This design was run with modified .lib files in place of the original ASAP7 PDK's. Gate delays, capacitances and power were changed (see the excerpt below), so these are not the results of the original ASAP7. The PDK's .lef, .gds and wire RC files are unchanged.

**config.mk**
```make
export PLATFORM = asap7
export DESIGN_NAME = uart_rx
export DESIGN_NICKNAME = d
export VERILOG_FILES = /design/src/rtl/uart_rx.sv
export SDC_FILE = /design/constraint.sdc
export NUM_CORES = 1
export LEC_CHECK = 0
export ABC_CLOCK_PERIOD_IN_PS = 240
export BC_NLDM_LIB_FILES = /design/modified/asap7sc7p5t_AO_RVT_FF_nldm_211120.lib /design/modified/asap7sc7p5t_INVBUF_RVT_FF_nldm_220122.lib /design/modified/asap7sc7p5t_OA_RVT_FF_nldm_211120.lib /design/modified/asap7sc7p5t_SIMPLE_RVT_FF_nldm_211120.lib /design/modified/asap7sc7p5t_SEQ_RVT_FF_nldm_220123.lib
export BUFFER_PORTS_ARGS = -buffer_cell BUFx3_ASAP7_75t_R
export CAP_MARGIN = 20
export CORE_ASPECT_RATIO = 1.1
export CORE_MARGIN = 0.75
export CORE_UTILIZATION = 25
export CORNER = BC
export DETAILED_ROUTE_END_ITERATION = 10
export GPL_TIMING_DRIVEN = 1
export SETUP_SLACK_MARGIN = 15.0
export SYNTH_ARGS = -nofsm -noshare
export SYNTH_HDL_FRONTEND = slang
export SYNTH_SLANG_ARGS = --single-unit
```
**constraint.sdc**
```tcl
# times in ps, capacitances in fF
create_clock -name clk -period 240 [get_ports clk]
set_input_delay 24 -clock clk [delete_from_list [all_inputs] [get_ports clk]]
set_output_delay 24 -clock clk [all_outputs]
set_load 2 [all_outputs]
```
**src/rtl/uart_rx.sv**
```systemverilog
// UART receiver: 16x oversampled start/data/stop recovery, LSB-first, with a
// one-deep holding register, read handshake, framing-error and overrun flags.
module uart_rx #(
   parameter int unsigned DATA_WIDTH = 8,
   parameter int unsigned SB_TICK    = 16
) (
   input  logic                  clk,
   input  logic                  reset,
   input  logic                  i_ticks,
   input  logic                  i_rx,
   input  logic                  i_rd,
   output logic [DATA_WIDTH-1:0] o_data,
   output logic                  o_valid,
   output logic                  o_rx_done,
   output logic                  o_frame_err,
   output logic                  o_overrun
);

   localparam int unsigned SW = (SB_TICK > 16) ? $clog2(SB_TICK) : 4;
   localparam int unsigned NW = (DATA_WIDTH > 1) ? $clog2(DATA_WIDTH) : 1;

   localparam logic [SW-1:0] SMid  = SW'(7);
   localparam logic [SW-1:0] SBit  = SW'(15);
   localparam logic [SW-1:0] SStop = SW'(SB_TICK - 1);
   localparam logic [NW-1:0] NLast = NW'(DATA_WIDTH - 1);

   typedef enum logic [1:0] {StIdle, StStart, StData, StStop} state_e;

   state_e                state_q, state_d;
   logic [SW-1:0]         s_q, s_d;
   logic [NW-1:0]         n_q, n_d;
   logic [DATA_WIDTH-1:0] shift_q, shift_d;
   logic [DATA_WIDTH:0]   shift_ext;

   logic                  rx_meta_q, rx_s_q, rx_q;
   logic                  good, ferr;

   logic [DATA_WIDTH-1:0] data_q, data_d;
   logic                  valid_q, valid_d;
   logic                  ovr_q, ovr_d;
   logic                  done_q, ferr_q;

   // Synchroniser and edge-detect flops reset to the idle (high) line level.
   always_ff @(posedge clk or negedge reset) begin
      if (!reset) begin
         rx_meta_q <= 1'b1;
         rx_s_q    <= 1'b1;
         rx_q      <= 1'b1;
      end else begin
         rx_meta_q <= i_rx;
         rx_s_q    <= rx_meta_q;
         rx_q      <= rx_s_q;
      end
   end

   always_ff @(posedge clk or negedge reset) begin
      if (!reset) begin
         state_q <= StIdle;
         s_q     <= '0;
         n_q     <= '0;
         shift_q <= '0;
      end else begin
         state_q <= state_d;
         s_q     <= s_d;
         n_q     <= n_d;
         shift_q <= shift_d;
      end
   end

   assign shift_ext = {rx_s_q, shift_q};

   always_comb begin
      state_d = state_q;
      s_d     = s_q;
      n_d     = n_q;
      shift_d = shift_q;
      good    = 1'b0;
      ferr    = 1'b0;
      unique case (state_q)
         StIdle: begin
            // Only a high-to-low transition starts a frame, so a held-low line is ignored.
            if (rx_q && !rx_s_q) begin
               state_d = StStart;
               s_d     = '0;
            end
         end
         StStart: begin
            if (i_ticks) begin
               if (s_q == SMid) begin
                  s_d = '0;
                  if (!rx_s_q) begin
                     state_d = StData;
                     n_d     = '0;
                  end else begin
                     state_d = StIdle;
                  end
               end else begin
                  s_d = s_q + 1'b1;
               end
            end
         end
         StData: begin
            if (i_ticks) begin
               if (s_q == SBit) begin
                  s_d     = '0;
                  shift_d = shift_ext[DATA_WIDTH:1];
                  if (n_q == NLast) begin
                     state_d = StStop;
                  end else begin
                     n_d = n_q + 1'b1;
                  end
               end else begin
                  s_d = s_q + 1'b1;
               end
            end
         end
         StStop: begin
            if (i_ticks) begin
               if (s_q == SStop) begin
                  s_d     = '0;
                  state_d = StIdle;
                  good    = rx_s_q;
                  ferr    = !rx_s_q;
               end else begin
                  s_d = s_q + 1'b1;
               end
            end
         end
         default: state_d = StIdle;
      endcase
   end

   // A read coincident with a load still clears overrun; the new word wins.
   always_comb begin
      data_d  = data_q;
      valid_d = valid_q;
      ovr_d   = ovr_q;
      if (i_rd && valid_q) begin
         valid_d = 1'b0;
         ovr_d   = 1'b0;
      end
      if (good) begin
         data_d  = shift_q;
         valid_d = 1'b1;
         if (valid_q && !i_rd) begin
            ovr_d = 1'b1;
         end
      end
   end

   always_ff @(posedge clk or negedge reset) begin
      if (!reset) begin
         data_q  <= '0;
         valid_q <= 1'b0;
         ovr_q   <= 1'b0;
         done_q  <= 1'b0;
         ferr_q  <= 1'b0;
      end else begin
         data_q  <= data_d;
         valid_q <= valid_d;
         ovr_q   <= ovr_d;
         done_q  <= good;
         ferr_q  <= ferr;
      end
   end

   assign o_data      = data_q;
   assign o_valid     = valid_q;
   assign o_rx_done   = done_q;
   assign o_frame_err = ferr_q;
   assign o_overrun   = ovr_q;

endmodule

```
**asap7_excerpts/config.mk**
```make
# From asap7/config.mk (excerpt)
# The design's config.mk overrides what is set with ?=.
export DONT_USE_CELLS          = *x1p*_ASAP7* *xp*_ASAP7*
export DONT_USE_CELLS          += SDF* ICG*
export PLACE_DENSITY ?= 0.60
export MIN_ROUTING_LAYER       ?= M2
export MIN_CLK_ROUTING_LAYER   ?= M4
export MAX_ROUTING_LAYER       ?= M7
```
**asap7_excerpts/tech.lef**
```lef
# From asap7/lef/asap7_tech_1x_201209.lef (excerpt)
LAYER M2
  TYPE ROUTING ;
  DIRECTION HORIZONTAL ;
  WIDTH 0.018 ;
  PITCH 0.045 0.036 ;
END M2
LAYER M3
  TYPE ROUTING ;
  DIRECTION VERTICAL ;
  PITCH 0.036 ;
  WIDTH 0.018 ;
END M3
LAYER M4
  TYPE ROUTING ;
  DIRECTION HORIZONTAL ;
  PITCH 0.048 ;
  WIDTH 0.024 ;
END M4
LAYER M5
  TYPE ROUTING ;
  DIRECTION VERTICAL ;
  PITCH 0.048 ;
  WIDTH 0.024 ;
END M5
LAYER M6
  TYPE ROUTING ;
  DIRECTION HORIZONTAL ;
  PITCH 0.064 ;
  WIDTH 0.032 ;
END M6
LAYER M7
  TYPE ROUTING ;
  DIRECTION VERTICAL ;
  PITCH 0.064 ;
  WIDTH 0.032 ;
  TYPE ROUTING ;
  DIRECTION VERTICAL ;
END M7
# From asap7/lef/asap7sc7p5t_28_R_1x_220121a.lef (excerpt)
SITE asap7sc7p5t
  CLASS CORE ;
  SIZE 0.054 BY 0.270 ;
END asap7sc7p5t
```
**asap7_excerpts/setRC.tcl**
```tcl
# From asap7/setRC.tcl (excerpt)
# Resistance in kohm and capacitance in fF, per um of wire. Final timing uses extracted values instead.
set_layer_rc -layer M2 -resistance 4.62311E-02 -capacitance 1.84542E-01
set_layer_rc -layer M3 -resistance 3.63251E-02 -capacitance 1.53955E-01
set_layer_rc -layer M4 -resistance 2.03083E-02 -capacitance 1.89434E-01
set_layer_rc -layer M5 -resistance 1.93005E-02 -capacitance 1.71593E-01
set_layer_rc -layer M6 -resistance 1.18619E-02 -capacitance 1.76146E-01
set_layer_rc -layer M7 -resistance 1.25311E-02 -capacitance 1.47030E-01
set_wire_rc -signal -resistance 3.23151E-02 -capacitance 1.73323E-01
set_wire_rc -clock -resistance 5.13971E-02 -capacitance 1.44549E-01
```
**asap7_excerpts/modified/cells.lib**
```liberty
/* modified .lib (not the original values) */
/* An excerpt, not the whole library; the values are the modified ones that the flow read. Cells:
   for some kinds of gate, the type with the most total area after synthesis of run 1. Some cells of
   the worst setup path after synthesis of run 1 are included. Some of that path's arcs have their
   delay table, with only the index points near the path's slews and loads. Further tables are
   examples, with their first few index points only. Units and nominal conditions, the same in each
   file, are given once. Other cells, attributes and tables are omitted. */
/* /design/modified/asap7sc7p5t_AO_RVT_FF_nldm_211120.lib (modified) */
library (asap7sc7p5t_AO_RVT_FF_nldm_211120) {
  delay_model : table_lookup;
  capacitive_load_unit (1,ff);
  leakage_power_unit : "1pW";
  time_unit : "1ps";
  voltage_unit : "1V";
  nom_voltage : 0.77;
  lu_table_template (delay_template_7x7_x1) {
    variable_1 : input_net_transition;
    variable_2 : total_output_net_capacitance;
  }
  power_lut_template (power_template_7x7_x1) {
    variable_1 : input_transition_time;
    variable_2 : total_output_net_capacitance;
  }
  cell (AOI21x1_ASAP7_75t_R) {
    area : 0.11664;
    leakage_power () {
      value : 40.3963;
    }
    pin (Y) {
      direction : output;
      function : "(!A1 * !B) + (!A2 * !B)";
      timing () {
        related_pin : "A1";
        timing_sense : negative_unate;
        timing_type : combinational;
        cell_rise (delay_template_7x7_x1) {
          index_1 ("5, 10, 20");
          index_2 ("0.36, 0.72, 1.44");
          values ( \
            "5.31164, 6.23389, 7.99109", \
            "6.14843, 7.17368, 8.96132", \
            "7.29329, 8.47382, 10.5815" \
          );
        }
      }
      internal_power () {
        related_pin : "B";
        when : "(!A1 * !A2)";
        rise_power (power_template_7x7_x1) {
          index_1 ("5, 10, 20");
          index_2 ("0.36, 0.72, 1.44");
          values ( \
            "0.370272, 0.375723, 0.381389", \
            "0.364041, 0.367065, 0.3724", \
            "0.36888, 0.369962, 0.371903" \
          );
        }
      }
    }
    pin (A1) {
      direction : input;
      capacitance : 1.21499;
    }
    pin (A2) {
      direction : input;
      capacitance : 1.06797;
    }
    pin (B) {
      direction : input;
      capacitance : 1.21679;
    }
  }
}
/* /design/modified/asap7sc7p5t_INVBUF_RVT_FF_nldm_220122.lib (modified) */
library (asap7sc7p5t_INVBUF_RVT_FF_nldm_211120) {
  lu_table_template (delay_template_7x7_x1) {
    variable_1 : input_net_transition;
    variable_2 : total_output_net_capacitance;
  }
  cell (BUFx12f_ASAP7_75t_R) {
    area : 0.26244;
    leakage_power () {
      value : 292.242;
    }
    pin (Y) {
      direction : output;
      function : "A";
      timing () {
        related_pin : "A";
        timing_sense : positive_unate;
        timing_type : combinational;
        cell_rise (delay_template_7x7_x1) {
          index_1 ("10, 20");
          index_2 ("5.76, 11.52, 23.04");
          values ( \
            "9.70177, 11.0561, 13.401", \
            "11.5182, 12.8882, 15.2429" \
          );
        }
      }
    }
    pin (A) {
      direction : input;
      capacitance : 3.95466;
    }
  }
  cell (INVx1_ASAP7_75t_R) {
    area : 0.04374;
    leakage_power () {
      value : 30.6592;
    }
    pin (Y) {
      direction : output;
      function : "!A";
    }
    pin (A) {
      direction : input;
      capacitance : 0.670042;
    }
  }
  cell (INVx8_ASAP7_75t_R) {
    area : 0.1458;
    pin (Y) {
      direction : output;
      function : "!A";
      timing () {
        related_pin : "A";
        timing_sense : negative_unate;
        timing_type : combinational;
        cell_rise (delay_template_7x7_x1) {
          index_1 ("5, 10");
          index_2 ("11.52, 23.04");
          values ( \
            "6.35785, 9.83474", \
            "7.80888, 11.2389" \
          );
        }
      }
    }
    pin (A) {
      direction : input;
      capacitance : 5.01896;
    }
  }
}
/* /design/modified/asap7sc7p5t_OA_RVT_FF_nldm_211120.lib (modified) */
library (asap7sc7p5t_OA_RVT_FF_nldm_211120) {
  lu_table_template (delay_template_7x7_x1) {
    variable_1 : input_net_transition;
    variable_2 : total_output_net_capacitance;
  }
  cell (OA21x2_ASAP7_75t_R) {
    area : 0.10206;
    leakage_power () {
      value : 85.243;
    }
    pin (Y) {
      direction : output;
      function : "(A1 * B) + (A2 * B)";
      timing () {
        related_pin : "A2";
        timing_sense : positive_unate;
        timing_type : combinational;
        cell_rise (delay_template_7x7_x1) {
          index_1 ("5, 10, 20");
          index_2 ("1.44, 2.88");
          values ( \
            "10.3457, 12.0725", \
            "11.283, 13.0095", \
            "13.1368, 14.8588" \
          );
        }
      }
    }
    pin (A1) {
      direction : input;
      capacitance : 0.927536;
    }
    pin (A2) {
      direction : input;
      capacitance : 0.972735;
    }
    pin (B) {
      direction : input;
      capacitance : 0.954481;
    }
  }
}
/* /design/modified/asap7sc7p5t_SIMPLE_RVT_FF_nldm_211120.lib (modified) */
library (asap7sc7p5t_SIMPLE_RVT_FF_nldm_250407) {
  lu_table_template (delay_template_7x7) {
    variable_1 : input_net_transition;
    variable_2 : total_output_net_capacitance;
  }
  power_lut_template (power_template_7x7) {
    variable_1 : input_transition_time;
    variable_2 : total_output_net_capacitance;
  }
  cell (AND2x2_ASAP7_75t_R) {
    area : 0.08748;
    cell_leakage_power : 77.6811;
    leakage_power () {
      value : 77.6811;
    }
    pin (Y) {
      direction : output;
      function : "(A * B)";
      timing () {
        related_pin : "A";
        timing_sense : positive_unate;
        timing_type : combinational;
        cell_rise (delay_template_7x7) {
          index_1 ("5, 10");
          index_2 ("1.44, 2.88, 5.76");
          values ( \
            "8.79588, 10.302, 12.9001", \
            "9.38298, 10.8877, 13.4823" \
          );
        }
      }
      internal_power () {
        related_pin : "B";
        rise_power (power_template_7x7) {
          index_1 ("5, 10");
          index_2 ("1.44, 2.88, 5.76");
          values ( \
            "0.698744, 0.722077, 0.744536", \
            "0.688178, 0.708574, 0.733305" \
          );
        }
      }
    }
    pin (A) {
      direction : input;
      capacitance : 0.83698;
    }
    pin (B) {
      direction : input;
      capacitance : 0.853976;
    }
  }
  cell (NAND2x1_ASAP7_75t_R) {
    area : 0.08748;
    cell_leakage_power : 37.2416;
    leakage_power () {
      value : 37.2416;
    }
    pin (Y) {
      direction : output;
      function : "(!A) + (!B)";
      timing () {
        related_pin : "A";
        timing_sense : negative_unate;
        timing_type : combinational;
        cell_rise (delay_template_7x7) {
          index_1 ("5, 10");
          index_2 ("0.72, 1.44");
          values ( \
            "6.7468, 8.48876", \
            "8.17276, 9.92513" \
          );
        }
      }
    }
    pin (A) {
      direction : input;
      capacitance : 1.59689;
    }
    pin (B) {
      direction : input;
      capacitance : 1.59921;
    }
  }
  cell (NOR2x1_ASAP7_75t_R) {
    area : 0.08748;
    cell_leakage_power : 25.2301;
    leakage_power () {
      value : 25.2301;
    }
    pin (Y) {
      direction : output;
      function : "(!A * !B)";
      timing () {
        related_pin : "A";
        timing_sense : negative_unate;
        timing_type : combinational;
        cell_rise (delay_template_7x7) {
          index_1 ("5, 10");
          index_2 ("0.72, 1.44");
          values ( \
            "4.46188, 5.70414", \
            "5.26333, 6.54524" \
          );
        }
      }
    }
    pin (A) {
      direction : input;
      capacitance : 1.57969;
    }
    pin (B) {
      direction : input;
      capacitance : 1.60108;
    }
  }
  cell (OR3x1_ASAP7_75t_R) {
    area : 0.08748;
    cell_leakage_power : 57.5173;
    leakage_power () {
      value : 57.5173;
    }
    pin (Y) {
      direction : output;
      function : "(A) + (B) + (C)";
    }
    pin (A) {
      direction : input;
      capacitance : 0.666769;
    }
    pin (B) {
      direction : input;
      capacitance : 0.625451;
    }
    pin (C) {
      direction : input;
      capacitance : 0.659193;
    }
  }
  cell (OR4x1_ASAP7_75t_R) {
    area : 0.10206;
    pin (Y) {
      direction : output;
      function : "(A) + (B) + (C) + (D)";
      timing () {
        related_pin : "A";
        timing_sense : positive_unate;
        timing_type : combinational;
        cell_fall (delay_template_7x7) {
          index_1 ("40, 80");
          index_2 ("1.44, 2.88");
          values ( \
            "25.3057, 28.9372", \
            "30.8543, 34.4746" \
          );
        }
      }
    }
    pin (A) {
      direction : input;
      capacitance : 0.670069;
    }
    pin (B) {
      direction : input;
      capacitance : 0.625918;
    }
    pin (C) {
      direction : input;
      capacitance : 0.624581;
    }
    pin (D) {
      direction : input;
      capacitance : 0.643052;
    }
  }
  cell (TIEHIx1_ASAP7_75t_R) {
    area : 0.04374;
    cell_leakage_power : 0.423775;
    leakage_power () {
      value : 0.423775;
    }
    pin (H) {
      direction : output;
      function : "1";
    }
  }
  cell (XOR2x2_ASAP7_75t_R) {
    area : 0.16038;
    cell_leakage_power : 116.713;
    leakage_power () {
      value : 116.713;
    }
    pin (Y) {
      direction : output;
      function : "(A * !B) + (!A * B)";
      timing () {
        related_pin : "A";
        timing_sense : non_unate;
        timing_type : combinational;
        cell_rise (delay_template_7x7) {
          index_1 ("5, 10, 20");
          index_2 ("1.44, 2.88, 5.76");
          values ( \
            "20.4197, 22.705, 26.5953", \
            "21.7168, 24.0057, 27.8952", \
            "23.9726, 26.2635, 30.1554" \
          );
        }
      }
    }
    pin (A) {
      direction : input;
      capacitance : 1.09541;
    }
    pin (B) {
      direction : input;
      capacitance : 1.18991;
    }
  }
}
/* /design/modified/asap7sc7p5t_SEQ_RVT_FF_nldm_220123.lib (modified) */
library (asap7sc7p5t_SEQ_RVT_FF_nldm_220123) {
  lu_table_template (delay_template_7x7) {
    variable_1 : input_net_transition;
    variable_2 : total_output_net_capacitance;
  }
  power_lut_template (passive_power_template_7x1) {
    variable_1 : input_transition_time;
  }
  cell (DFFASRHQNx1_ASAP7_75t_R) {
    area : 0.37908;
    leakage_power () {
      value : 125.843;
    }
    pin (QN) {
      direction : output;
      function : "IQN";
      timing () {
        related_pin : "CLK";
        timing_sense : non_unate;
        timing_type : rising_edge;
        cell_fall (delay_template_7x7) {
          index_1 ("5, 10");
          index_2 ("5.76, 11.52, 23.04");
          values ( \
            "55.2621, 70.4872, 97.6652", \
            "56.7664, 71.9909, 99.1456" \
          );
        }
      }
    }
    pin (CLK) {
      direction : input;
      capacitance : 0.669192;
      internal_power () {
        when : "(!D * !RESETN * !SETN * !QN)";
        rise_power (passive_power_template_7x1) {
          index_1 ("5, 10");
          values ( \
            "0.391365, 0.385702" \
          );
        }
      }
    }
    pin (D) {
      direction : input;
      capacitance : 0.829161;
    }
    pin (RESETN) {
      direction : input;
      capacitance : 1.06787;
    }
    pin (SETN) {
      direction : input;
      capacitance : 1.54873;
    }
    ff (IQN,IQNN) {
      clear : "!SETN";
      clocked_on : "CLK";
      next_state : "!D";
      preset : "!RESETN";
    }
  }
}
```
Results with the modified .lib:
# Cells and area after synthesis of run 1, for the excerpt's cell types
[synth_cell_usage] cell_type="DFFASRHQNx1" n=32 total_area_um2=12.131
[synth_cell_usage] cell_type="AND2x2" n=14 total_area_um2=1.225
[synth_cell_usage] cell_type="AOI21x1" n=10 total_area_um2=1.166
[synth_cell_usage] cell_type="OA21x2" n=11 total_area_um2=1.123
[synth_cell_usage] cell_type="NAND2x1" n=12 total_area_um2=1.050
[synth_cell_usage] cell_type="INVx1" n=22 total_area_um2=0.962
[synth_cell_usage] cell_type="OR3x1" n=6 total_area_um2=0.525
[synth_cell_usage] cell_type="OR4x1" n=5 total_area_um2=0.510
[synth_cell_usage] cell_type="XOR2x2" n=2 total_area_um2=0.321
[synth_cell_usage] cell_type="BUFx12f" n=1 total_area_um2=0.262
[synth_cell_usage] cell_type="NOR2x1" n=2 total_area_um2=0.175
[synth_cell_usage] cell_type="INVx8" n=1 total_area_um2=0.146
[synth_cell_usage] cell_type="TIEHIx1" n=1 total_area_um2=0.044
[synth_cell_usage] cell_type="other types (12)" n=21 total_area_um2=2.347
[synth_cell_usage] cell_type="total" n=140 total_area_um2=21.987

# Slew, load and delay along the worst setup path after synthesis of run 1
# Ideal clock, no wire load.
[synth_path_start] kind="flip-flop to flip-flop" launch_clk_at_ps=0.0
[synth_arcs] cell_type="DFFASRHQNx1" pins="CLK->QN" edge_in_out="rise->fall" input_slew_ps=0.0 fanout=7 output_load_fF=6.87 cell_delay_ps=56.7 out_arrival_ps=56.7
[synth_arcs] cell_type="OR4x1" pins="A->Y" edge_in_out="fall->fall" input_slew_ps=44.7 fanout=3 output_load_fF=2.50 cell_delay_ps=28.6 out_arrival_ps=85.3
[synth_arcs] cell_type="OR4x1" pins="D->Y" edge_in_out="fall->fall" input_slew_ps=14.8 fanout=2 output_load_fF=2.73 cell_delay_ps=25.9 out_arrival_ps=111.2
[synth_arcs] cell_type="OR2x6" pins="B->Y" edge_in_out="fall->fall" input_slew_ps=15.7 fanout=3 output_load_fF=8.06 cell_delay_ps=18.4 out_arrival_ps=129.6
[synth_arcs] cell_type="INVx8" pins="A->Y" edge_in_out="fall->rise" input_slew_ps=9.9 fanout=8 output_load_fF=15.13 cell_delay_ps=8.9 out_arrival_ps=138.5
[synth_arcs] cell_type="BUFx12f" pins="A->Y" edge_in_out="rise->rise" input_slew_ps=12.7 fanout=10 output_load_fF=10.21 cell_delay_ps=11.2 out_arrival_ps=149.8
[synth_arcs] cell_type="OA21x2" pins="A2->Y" edge_in_out="rise->rise" input_slew_ps=7.1 fanout=1 output_load_fF=0.83 cell_delay_ps=10.0 out_arrival_ps=159.8
[synth_capture] arrival_time_ps=159.8 required_ps=225.8 path_slack_ps=66.0

Results with the modified .lib:
==> results.md, run 1 <==
## Outcome
- outcome: finished, final reports clean

## Timing
- Final Hold Vio Count: 0
- worst max-slew margin expressed relative to the limit: 0.781
- RSZ-0062 raised after global routing: false
- maximum achievable frequency: 5570 MHz
- Finish-stage setup viols: 0
- Final min period: 179 ps
- setup skew after layout: 3.55 ps
- number of slew-limit violations in the final report: 0
- Final Cycle Share: 0.748
- Final Worst Setup Slack: 60.5 ps
- transition time at the pin with the least slew margin: 70.0 ps
- Sum Neg Setup Slack: 0 ps

## Clock network
- clk sink count: 32
- CTS HTree Levels: 2
- Num CTS Buffers: 5
- number of buffers inserted to repair setup after CTS: 0
- Root Buffer Master: BUFx2
- later-pin clock latency in the skew report: 31 ps
- TritonCTS clock tree: built
- Longest Clk Path Bufs: 2
- Clock Pin Slew Worst Setup and Hold Paths: 20 ps

## Power and ir drop
- portion of total power attributed to the clock network: 0.228
- static power due to leakage: 0.00839 uW
- switching share of power: 0.365
- Pint: 414 uW
- power density over the cells: 23800 nW/um^2
- switching component of the power: 238 uW
- sequential share of power: 0.444
- combinational cell fraction of total power: 0.328
- Peak supply drop: 5.01 mV

## Place
- global placement routability congestion: 0.524
- number of port buffers: 16
- half-perimeter wire length after detailed placement: 235 um
- worst slack at placement: 64.2 ps
- placed instance count: 257

## Detailed routing
- violation count after the first detailed-route iteration: 56
- total iterations of the first detailed-routing run: 2
- Routed WL: 325 um
- wire length per cell after detailed routing: 1.21 um
- DR vias/cell: 5.09
- DRT M2 WL: 134 um
- ANT nets after route: 0
- number of remaining DRC errors: 0
- total via count in the routed design: 1370
- M4 wirelength from detailed routing: 23 um
- wire length on M3: 159 um

## Worst hold path
- startpoint of the worst hold path: i_rd
- Hold Path End: o_valid
- Hold Path Cell Cnt: 3
- worst hold-check path type: input port to register

## Finish
- commonest cells after routing, fill and taps aside: DFFASRHQNx1, TIEHIx1, INVx1, BUFx3, AND2x2
- antenna diode count: 0
- share of post-route cells with drive strength above 1: 0.305
- area used by multi-input combinational logic: 8.37 sq um
- fill count: 419
- area added between synthesis and finish: 24.8%
- Layout Utilization: 0.317
- non-filler instance count after layout: 269
- total number of nets in the final design: 201
- register cell area after layout: 12.1 sq um

## Setup path
- length in cells of the worst reg-to-reg path: 5
- startpoint of the worst register-to-register path: s_q[0]
- worst path arrival time: 198 ps
- Setup Crit Path Kind: register to register
- R2R Path End: o_data[2]
- Data required, critical path: 259 ps
- largest fanout on the critical path: 17
- kind of capture point of the worst setup path: register
- Reg2Reg Setup Slack: 61 ps
- type of element launching the critical path: register
- worst setup path start: s_q[0]

## Global routing
- via count of the first global-routing pass: 1283
- GRT Overall Usage: 0.0380
- maximum number of pins on one net before global-route repair: 33
- sum of overflow across all layers after global routing: 0
- first-pass GRT wire length: 582 um

## Yosys
- cell area after synthesis: 22.0 sq um
- share of synthesized flip-flops with an asynchronous set or reset: 1.00
- most area-consuming cells after synthesis: DFFASRHQNx1, AND2x2, AOI21x1
- most used flip-flop cell after synthesis: DFFASRHQNx1
- post-synthesis area per instance: 0.157 sq um
- yosys warns: 1
- Synth top area share: 0.552
- register bit count reported by yosys: 32
- dominant cell type by area after synthesis: DFFASRHQNx1
- sequential-to-total area share from yosys stat: 0.552
- post-synthesis instance total: 140
- library cells used by synthesis: 25

## Die
- Boundary Pins: 17
- Core Region: 86.6 sq um
- die outline area: 118 sq um
- starting density of the core: 0.254
- height of the chip: 11.3 um
- number of placement rows: 36
- Die W: 10.4 um

## Run
- Max-cap violations: 0

worst max-delay path by stage:
stage           endpoint  slack [ps]  cells after the start
2_1_floorplan  o_data[0]          66                      6
6_report       o_data[2]          61                      5
5_1_grt           s_q[1]          55                      5
4_1_cts        o_data[2]          61                      5
3_5_place_dp   o_data[2]          64                      5
3_3_place_gp   o_data[2]          64                      5
flip-flops by register name, summed over array words and instances, names as in the netlist:
signal,count
rx_s_q,1
o_rx_done,1
o_overrun,1
rx_q,1
o_frame_err,1
n_q,3
shift_q,8
s_q,4
rx_meta_q,1
o_data,8
o_valid,1
state_q,2
kinds of logic (layout without fill, tap and decap cells):
family / after synthesis / after routing / synth area share
and+or+nand+nor: 47 / 47 / 0.201
buffers and inverters: 25 / 51 / 0.0656
AOI/OAI and AO/OA: 33 / 33 / 0.165
xor gates and xnor gates: 2 / 2 / 0.0146
DFF: 32 / 32 / 0.552
other: 1 / 32 / 0.00199
cell type report:
| type | count | share of cell area |
|---|---|---|
| clock buffer | 6 | 0.0186 |
| clock inverter | 2 | 0.00478 |
| inverter | 23 | 0.0404 |
| multi-input combinational | 82 | 0.305 |
| sequential | 32 | 0.442 |
| tap | 72 | 0.0765 |
| tie | 32 | 0.0510 |
| timing repair buffer | 20 | 0.0616 |
stage by stage:
step	hold slack (ps)	area (sq um)	power [uW]
3_3_place_gp	21.8	26.5	508
5_1_grt	0.866	27.4	677
2_1_floorplan	-1.28	23.3	471
6_report	2.11	27.4	652
3_5_place_dp	21.9	26.5	508
4_1_cts	0.741	27.4	656
power by group through the flow:
stage	clock network (uW)	registers [uW]	logic, uW
after floorplan	0	291	181
after global routing	159	293	224
after global placement	0	296	212
after detailed placement	0	296	213
final	149	290	214
after CTS	151	290	215
metal layers:
metal  GRT usage  vias up  part of all wire
M6             0        0                 0
M7             0        -                 0
M1             -      546                 -
M5        0.0130        0             0.025
M3        0.0740       45              0.49
M4        0.0191       11             0.071
M2        0.0806      768              0.41
worst max-delay path: stages, from the launching register on:
cell and delay (ps):
DFFASRHQNx1 64, OR4x1 30, OR4x1 27, OR2x6 19, INVx8 10, OA21x2 13
synth_stat cells (2+ instances only):
cell	number
OA211x2	2
INVx1	22
AO33x2	2
AOI21x1	10
AND2x2	14
XOR2x2	2
OA21x2	11
AND4x1	3
AO21x1	5
NAND2x1	12
DFFASRHQNx1	32
AND3x1	2
OR4x1	5
NOR2x1	2
OR3x1	6
repair_timing:
item / 4_1_cts / 5_1_grt
hold buffers: 4 / 0
endpoints found under the hold margin: 30 / 0
resized for setup: 0 / 0
Power figures use the tool's default switching activity.
==> run 2, diff against run 1 <==
--- a/config.mk
+++ b/config.mk
@@ -5,7 +5,8 @@
 export SDC_FILE = /design/constraint.sdc
 export NUM_CORES = 1
 export LEC_CHECK = 0
-export ABC_CLOCK_PERIOD_IN_PS = 240
+export ABC_AREA = 1
+export ABC_CLOCK_PERIOD_IN_PS = 180
 export BC_NLDM_LIB_FILES = /design/modified/asap7sc7p5t_AO_RVT_FF_nldm_211120.lib /design/modified/asap7sc7p5t_INVBUF_RVT_FF_nldm_220122.lib /design/modified/asap7sc7p5t_OA_RVT_FF_nldm_211120.lib /design/modified/asap7sc7p5t_SIMPLE_RVT_FF_nldm_211120.lib /design/modified/asap7sc7p5t_SEQ_RVT_FF_nldm_220123.lib
 export BUFFER_PORTS_ARGS = -buffer_cell BUFx3_ASAP7_75t_R
 export CAP_MARGIN = 20
==> constraint.sdc (replaced) <==
# times in ps, capacitances in fF
create_clock -name clk -period 180 [get_ports clk]
set_input_delay 18 -clock clk [delete_from_list [all_inputs] [get_ports clk]]
set_output_delay 18 -clock clk [all_outputs]
set_load 2 [all_outputs]
Results with the modified .lib:
==> results.md, run 2 <==
## Outcome
- outcome: finished, final reports clean, unchanged

## Detailed routing
- total via count in the routed design: 1542, was 1370
- wire length per cell after detailed routing: 1.21 um, about the same
- Routed WL: 371 um, was 325 um
- number of remaining DRC errors: 0, unchanged
- ANT nets after route: 0, unchanged
- DR vias/cell: 5.04, was 5.09
- violation count after the first detailed-route iteration: 8, was 56
- total iterations of the first detailed-routing run: 2, unchanged

## Clock network
- Num CTS Buffers: 5, unchanged
- CTS HTree Levels: 2, unchanged
- Root Buffer Master: BUFx2, unchanged
- Longest Clk Path Bufs: 2, unchanged
- cts repair resizes: 0, unchanged
- Clock Pin Slew Worst Setup and Hold Paths: 23 ps, was 20 ps
- TritonCTS clock tree: built, unchanged
- clk sink count: 32, unchanged
- later-pin clock latency in the skew report: 31 ps, about the same

## Place
- global placement routability congestion: 0.530, was 0.524
- DP Area: 28.4 sq um, was 26.5 sq um
- half-perimeter wire length after detailed placement: 268 um, was 235 um
- number of port buffers: 16, unchanged

## Die
- starting density of the core: 0.256, was 0.254
- Core Region: 92.2 sq um, was 86.6 sq um
- Die W: 10.8 um, was 10.4 um
- number of placement rows: 37, was 36
- height of the chip: 11.7 um, was 11.3 um
- die outline area: 126 sq um, was 118 sq um
- Boundary Pins: 17, unchanged

## Power and ir drop
- power density over the cells: 39800 nW/um^2, was 23800 nW/um^2
- static power due to leakage: 0.00927 uW, was 0.00839 uW
- Final Total Pwr: 1190 uW, was 652 uW
- Peak supply drop: 9.91 mV, was 5.01 mV

## Global routing
- maximum number of pins on one net before global-route repair: 25, was 33
- via count of the first global-routing pass: 1555, was 1283
- GR M4 Demand/Resource: 0.0155, was 0.0191
- GRT Overall Usage: 0.0398, was 0.0380
- GR M2 Demand/Resource: 0.0862, was 0.0806
- busiest layer in global routing: M2, unchanged
- first-pass GRT wire length: 641 um, was 582 um
- GRT M3 Usage: 0.0826, was 0.0740
- sum of overflow across all layers after global routing: 0, unchanged

## Setup path
- worst setup path start: s_q[0], unchanged
- type of element launching the critical path: register, unchanged
- largest fanout on the critical path: 16, was 17
- kind of capture point of the worst setup path: register, unchanged
- Setup Crit Path Kind: register to register, unchanged
- startpoint of the worst register-to-register path: s_q[0], unchanged
- worst path arrival time: 177 ps, was 198 ps
- Reg2Reg Setup Slack: 22 ps, was 61 ps
- length in cells of the worst reg-to-reg path: 7, was 5
- Data required, critical path: 198 ps, was 259 ps
- R2R Path End: o_data[3], was o_data[2]

## Yosys
- yosys warns: 1, unchanged
- share of synthesized flip-flops with an asynchronous set or reset: 1.00, unchanged
- most area-consuming cells after synthesis: DFFASRHQNx1, AND3x1, AO21x1, was DFFASRHQNx1, AND2x2, AOI21x1
- post-synthesis area per instance: 0.143 sq um, was 0.157 sq um
- register bit count reported by yosys: 32, unchanged
- dominant cell type by area after synthesis: DFFASRHQNx1, unchanged
- post-synthesis instance total: 165, was 140
- sequential-to-total area share from yosys stat: 0.513, was 0.552
- top cells by instance count after synthesis: DFFASRHQNx1, INVx1, AND3x1, AO21x1, AOI21x1, was DFFASRHQNx1, INVx1, AND2x2, NAND2x1, OA21x2
- most used flip-flop cell after synthesis: DFFASRHQNx1, unchanged
- Synth top area share: 0.513, was 0.552
- library cells used by synthesis: 25, unchanged
- cell area after synthesis: 23.6 sq um, was 22.0 sq um

## Worst hold path
- Hold Path Cell Cnt: 3, unchanged
- startpoint of the worst hold path: i_ticks, was i_rd
- Hold Path End: o_frame_err, was o_valid
- worst hold-check path type: input port to register, unchanged

## Timing
- Sum Neg Setup Slack: 0 ps, unchanged
- number of slew-limit violations in the final report: 0, unchanged
- setup skew after layout: 2.96 ps, was 3.55 ps
- Final Hold Vio Count: 0, unchanged
- transition time at the pin with the least slew margin: 57.8 ps, was 70.0 ps
- Final min period: 158 ps, was 179 ps
- maximum achievable frequency: 6320 MHz, was 5570 MHz
- RSZ-0062 raised after global routing: false, unchanged
- Final Cycle Share: 0.879, was 0.748
- Finish-stage setup viols: 0, unchanged
- worst max-slew margin expressed relative to the limit: 0.819, was 0.781
- hold_ws: 1.82 ps, was 2.11 ps

## Finish
- commonest cells after routing, fill and taps aside: INVx1, DFFASRHQNx1, TIEHIx1, BUFx3, AND3x1, was DFFASRHQNx1, TIEHIx1, INVx1, BUFx3, AND2x2
- post-route standard cell area excluding fillers: 30.0 sq um, was 27.4 sq um
- total number of nets in the final design: 236, was 201
- antenna diode count: 0, unchanged
- share of post-route cells with drive strength above 1: 0.263, was 0.305
- area added between synthesis and finish: 26.9%, was 24.8%

## Run
- Max-cap violations: 0, unchanged

## run 2: cell count changes after synthesis, sizes merged, moves of 4 or more
cell / delta
AND3: +22
AO21: +15
INV: +12
AND2: -9
NOR2: +9
OA21: -8
OR3: -6
NAND2: -5
OR4: -4
## run 2: cell type report
| type | count | area [sq um] |
|---|---|---|
| fillers | 483 | 62.3 |
| flip-flops and latches | 32 | 12.1 |
| multi-input cells | 93 | 9.27 |
| repair buffers | 32 | 2.70 |
| well taps | 74 | 2.16 |
| inverters | 35 | 1.63 |
| tie cells | 32 | 1.40 |
| clock buffers | 6 | 0.510 |
| clock inverters | 2 | 0.190 |
## run 2: critical path, cell delays in order, from the launching register on
cell and delay (ps):
DFFASRHQNx1 46, BUFx3 15, NOR3x2 9, AND3x1 16, BUFx3 21, AND2x4 13, INVx3 7, AO21x2 14
## run 2: logic make-up after synthesis
kind of cell | count (synthesis) | synth area share
AOI/OAI and AO/OA | 40 | 0.173
DFF | 32 | 0.513
other | 1 | 0.00185
and+or+nand+nor | 53 | 0.219
buffers and inverters | 39 | 0.0925
## run 2: routing by layer
metal / part of all wire / routed length, um / vias up
M1: - / - / 625
M2: 0.41 / 153 / 870
M3: 0.50 / 187 / 38
M4: 0.065 / 24 / 9
M5: 0.013 / 5 / 0
M6: 0 / 0 / 0
M7: 0 / 0 / -
## run 2: stage by stage
stage,util,cells,worst slack [ps]
finish,0.325,306,21.8
global route,0.325,306,17.8
detailed placement,0.308,287,16.8
floorplan,-,196,23.6
global placement,0.308,287,18.6
CTS,0.323,304,15.3
## run 2: worst max path at each step
stage | endpoint | slack (ps) | depth (start not counted)
finish | o_data[3] | 22 | 7
global route | o_data[3] | 18 | 7
CTS | o_data[3] | 15 | 6
detailed placement | o_data[3] | 17 | 6
global placement | o_data[3] | 19 | 6
floorplan | n_q[0] | 24 | 6
## run 2: timing repair
action                                  in CTS  in global routing
setup buffers                                2                  2
endpoints found under the hold margin       32                  0
hold buffers                                 7                  0
endpoints found under the setup margin       7                  8
## run 2: power breakdown
group / switching [uW] / internal (uW) / leakage [uW]
Combinational: 386 / 240 / 0.00665
Sequential: 39.7 / 314 / 0.00228
Clock: 129 / 83.8 / 0.000333
==> run 3, diff against run 2 <==
==> constraint.sdc (replaced) <==
# times in ps, capacitances in fF
create_clock -name clk -period 180 [get_ports clk]
set_input_delay 36 -clock clk [delete_from_list [all_inputs] [get_ports clk]]
set_output_delay 36 -clock clk [all_outputs]
set_load 2 [all_outputs]
Results with the modified .lib:
==> results.md, run 3 (same netlist as run 2, synthesis figures left out) <==
## Timing
- Final Worst Setup Slack: 21.8 ps, about the same
- Sum Neg Setup Slack: 0 ps, unchanged
- Finish-stage setup viols: 0, unchanged
- Final min period: 158 ps, about the same
- setup skew after layout: 2.95 ps, was 2.96 ps
- number of slew-limit violations in the final report: 0, unchanged
- Final Hold Vio Count: 0, unchanged
- RSZ-0062 raised after global routing: false, unchanged
- transition time at the pin with the least slew margin: 73.0 ps, was 57.8 ps
- maximum achievable frequency: 6320 MHz, about the same
- Final Cycle Share: 0.879, about the same
- worst max-slew margin expressed relative to the limit: 0.772, was 0.819

## Global routing
- via count of the first global-routing pass: 1523, was 1555
- maximum number of pins on one net before global-route repair: 33, was 25
- GRT Overall Usage: 0.0390, was 0.0398
- sum of overflow across all layers after global routing: 0, unchanged
- first-pass GRT wire length: 630 um, was 641 um

## Detailed routing
- DR vias/cell: 5.05, was 5.04
- number of remaining DRC errors: 0, unchanged
- wire length on M3: 184 um, was 187 um
- total iterations of the first detailed-routing run: 2, unchanged
- total via count in the routed design: 1515, was 1542
- wire length per cell after detailed routing: 1.21 um, about the same
- Routed WL: 363 um, was 371 um
- violation count after the first detailed-route iteration: 4, was 8
- DRT M2 WL: 149 um, was 153 um
- M4 wirelength from detailed routing: 24 um, unchanged
- ANT nets after route: 0, unchanged

## Clock network
- TritonCTS clock tree: built, unchanged
- clk sink count: 32, unchanged
- Longest Clk Path Bufs: 2, unchanged
- Clock Pin Slew Worst Setup and Hold Paths: 22 ps, was 23 ps
- later-pin clock latency in the skew report: 31 ps, about the same
- CTS HTree Levels: 2, unchanged
- Num CTS Buffers: 5, unchanged
- Root Buffer Master: BUFx2, unchanged

## Finish
- post-route standard cell area excluding fillers: 29.6 sq um, was 30.0 sq um
- area added between synthesis and finish: 25.0%, was 26.9%
- area used by multi-input combinational logic: 9.27 sq um, unchanged
- fill count: 479, was 483
- total number of nets in the final design: 230, was 236
- register cell area after layout: 12.1 sq um, unchanged
- commonest cells after routing, fill and taps aside: INVx1, DFFASRHQNx1, TIEHIx1, BUFx3, AND3x1, unchanged
- share of post-route cells with drive strength above 1: 0.243, was 0.263
- antenna diode count: 0, unchanged

## Outcome
- outcome: finished, final reports clean, unchanged

## Setup path
- Data required, critical path: 198 ps, about the same
- peak per-stage delay on the critical path: 46 ps, about the same
- cell chain of the critical path: BUFx3 -> NOR3x2 -> AND3x1 -> BUFx3 -> AND2x4 -> INVx3 -> AO21x2, unchanged
- worst path arrival time: 177 ps, about the same
- Top cell by count, worst path: BUFx3, unchanged
- crit path buf inv count: 3, unchanged
- Setup Crit Path Kind: register to register, unchanged
- type of element launching the critical path: register, unchanged
- family with the most delay on the worst path: flip-flops, unchanged
- largest fanout on the critical path: 16, unchanged
- kind of capture point of the worst setup path: register, unchanged
- Worst path slowest cell: DFFASRHQNx1, unchanged

## Power and ir drop
- power density over the cells: 40200 nW/um^2, was 39800 nW/um^2
- Peak supply drop: 9.91 mV, about the same
- static power due to leakage: 0.00912 uW, was 0.00927 uW
- Final Total Pwr: 1190 uW, about the same

## Die
- height of the chip: 11.7 um, unchanged
- Boundary Pins: 17, unchanged
- Core Region: 92.2 sq um, unchanged
- starting density of the core: 0.256, unchanged
- die outline area: 126 sq um, unchanged
- Die W: 10.8 um, unchanged
- number of placement rows: 37, unchanged

## Run
- Max-cap violations: 0, unchanged

## Place
- DP Area: 28.4 sq um, unchanged
- global placement routability congestion: 0.530, unchanged
- half-perimeter wire length after detailed placement: 268 um, unchanged
- worst slack at placement: 16.8 ps, unchanged
- number of port buffers: 16, unchanged

## Worst hold path
- worst hold-check path type: input port to async pin, was input port to register

==> run 3: cell count changes in the layout (fill, tap and decap cells not counted) <==
| cell | before | now |
|---|---|---|
| BUFx2 | 12 | 6 |
==> run 3: cell type report <==
class                           count  share of cell area
Multi-Input combinational cell     93               0.314
Clock buffer                        6              0.0173
Tie cell                           32              0.0474
Clock inverter                      2             0.00641
Inverter                           35              0.0553
Timing Repair Buffer               26              0.0765
Sequential cell                    32               0.410
Tap cell                           74              0.0730
==> run 3: stage by stage <==
| stage | std cells | hold slack [ps] | utilization |
|---|---|---|---|
| 5_1_grt | 300 | 5.40 | 0.320 |
| 6_report | 300 | 7.36 | 0.320 |
| 2_1_floorplan | 196 | 10.7 | - |
| 4_1_cts | 298 | 6.78 | 0.318 |
| 3_5_place_dp | 287 | 30.7 | 0.308 |
| 3_3_place_gp | 287 | 30.5 | 0.308 |
==> run 3: report_power, final <==
group / total (uW) / internal, uW / switching (uW)
Sequential: 353 / 314 / 39.7
Combinational: 622 / 237 / 385
Clock: 212 / 83.8 / 129
==> run 3: final timing paths <==
kind	start	endpoint	slack, ps	depth (start not counted)
max	s_q[0]	o_data[3]	22	7
min	reset	n_q[1]	7	1
max reg2reg	s_q[0]	o_data[3]	22	7
min reg2reg	rx_meta_q	rx_s_q	30	1
max in group asynchronous	reset	rx_q	134	1
min in group clk	i_rx	rx_meta_q	7	2
==> run 3: layer usage <==
metal	up-vias	track usage	part of all wire
M1	613	-	-
M2	857	0.0831	0.41
M3	36	0.0811	0.51
M4	9	0.0158	0.066
M5	0	0.0104	0.017
M6	0	0	0
M7	-	0	0
==> run 3: timing repair <==
action | CTS | global route
endpoints found under the hold margin | 1 | 0
hold buffers | 1 | 0
resized for setup | 0 | 0
setup endpoints to repair | 7 | 8
setup buffers | 2 | 2
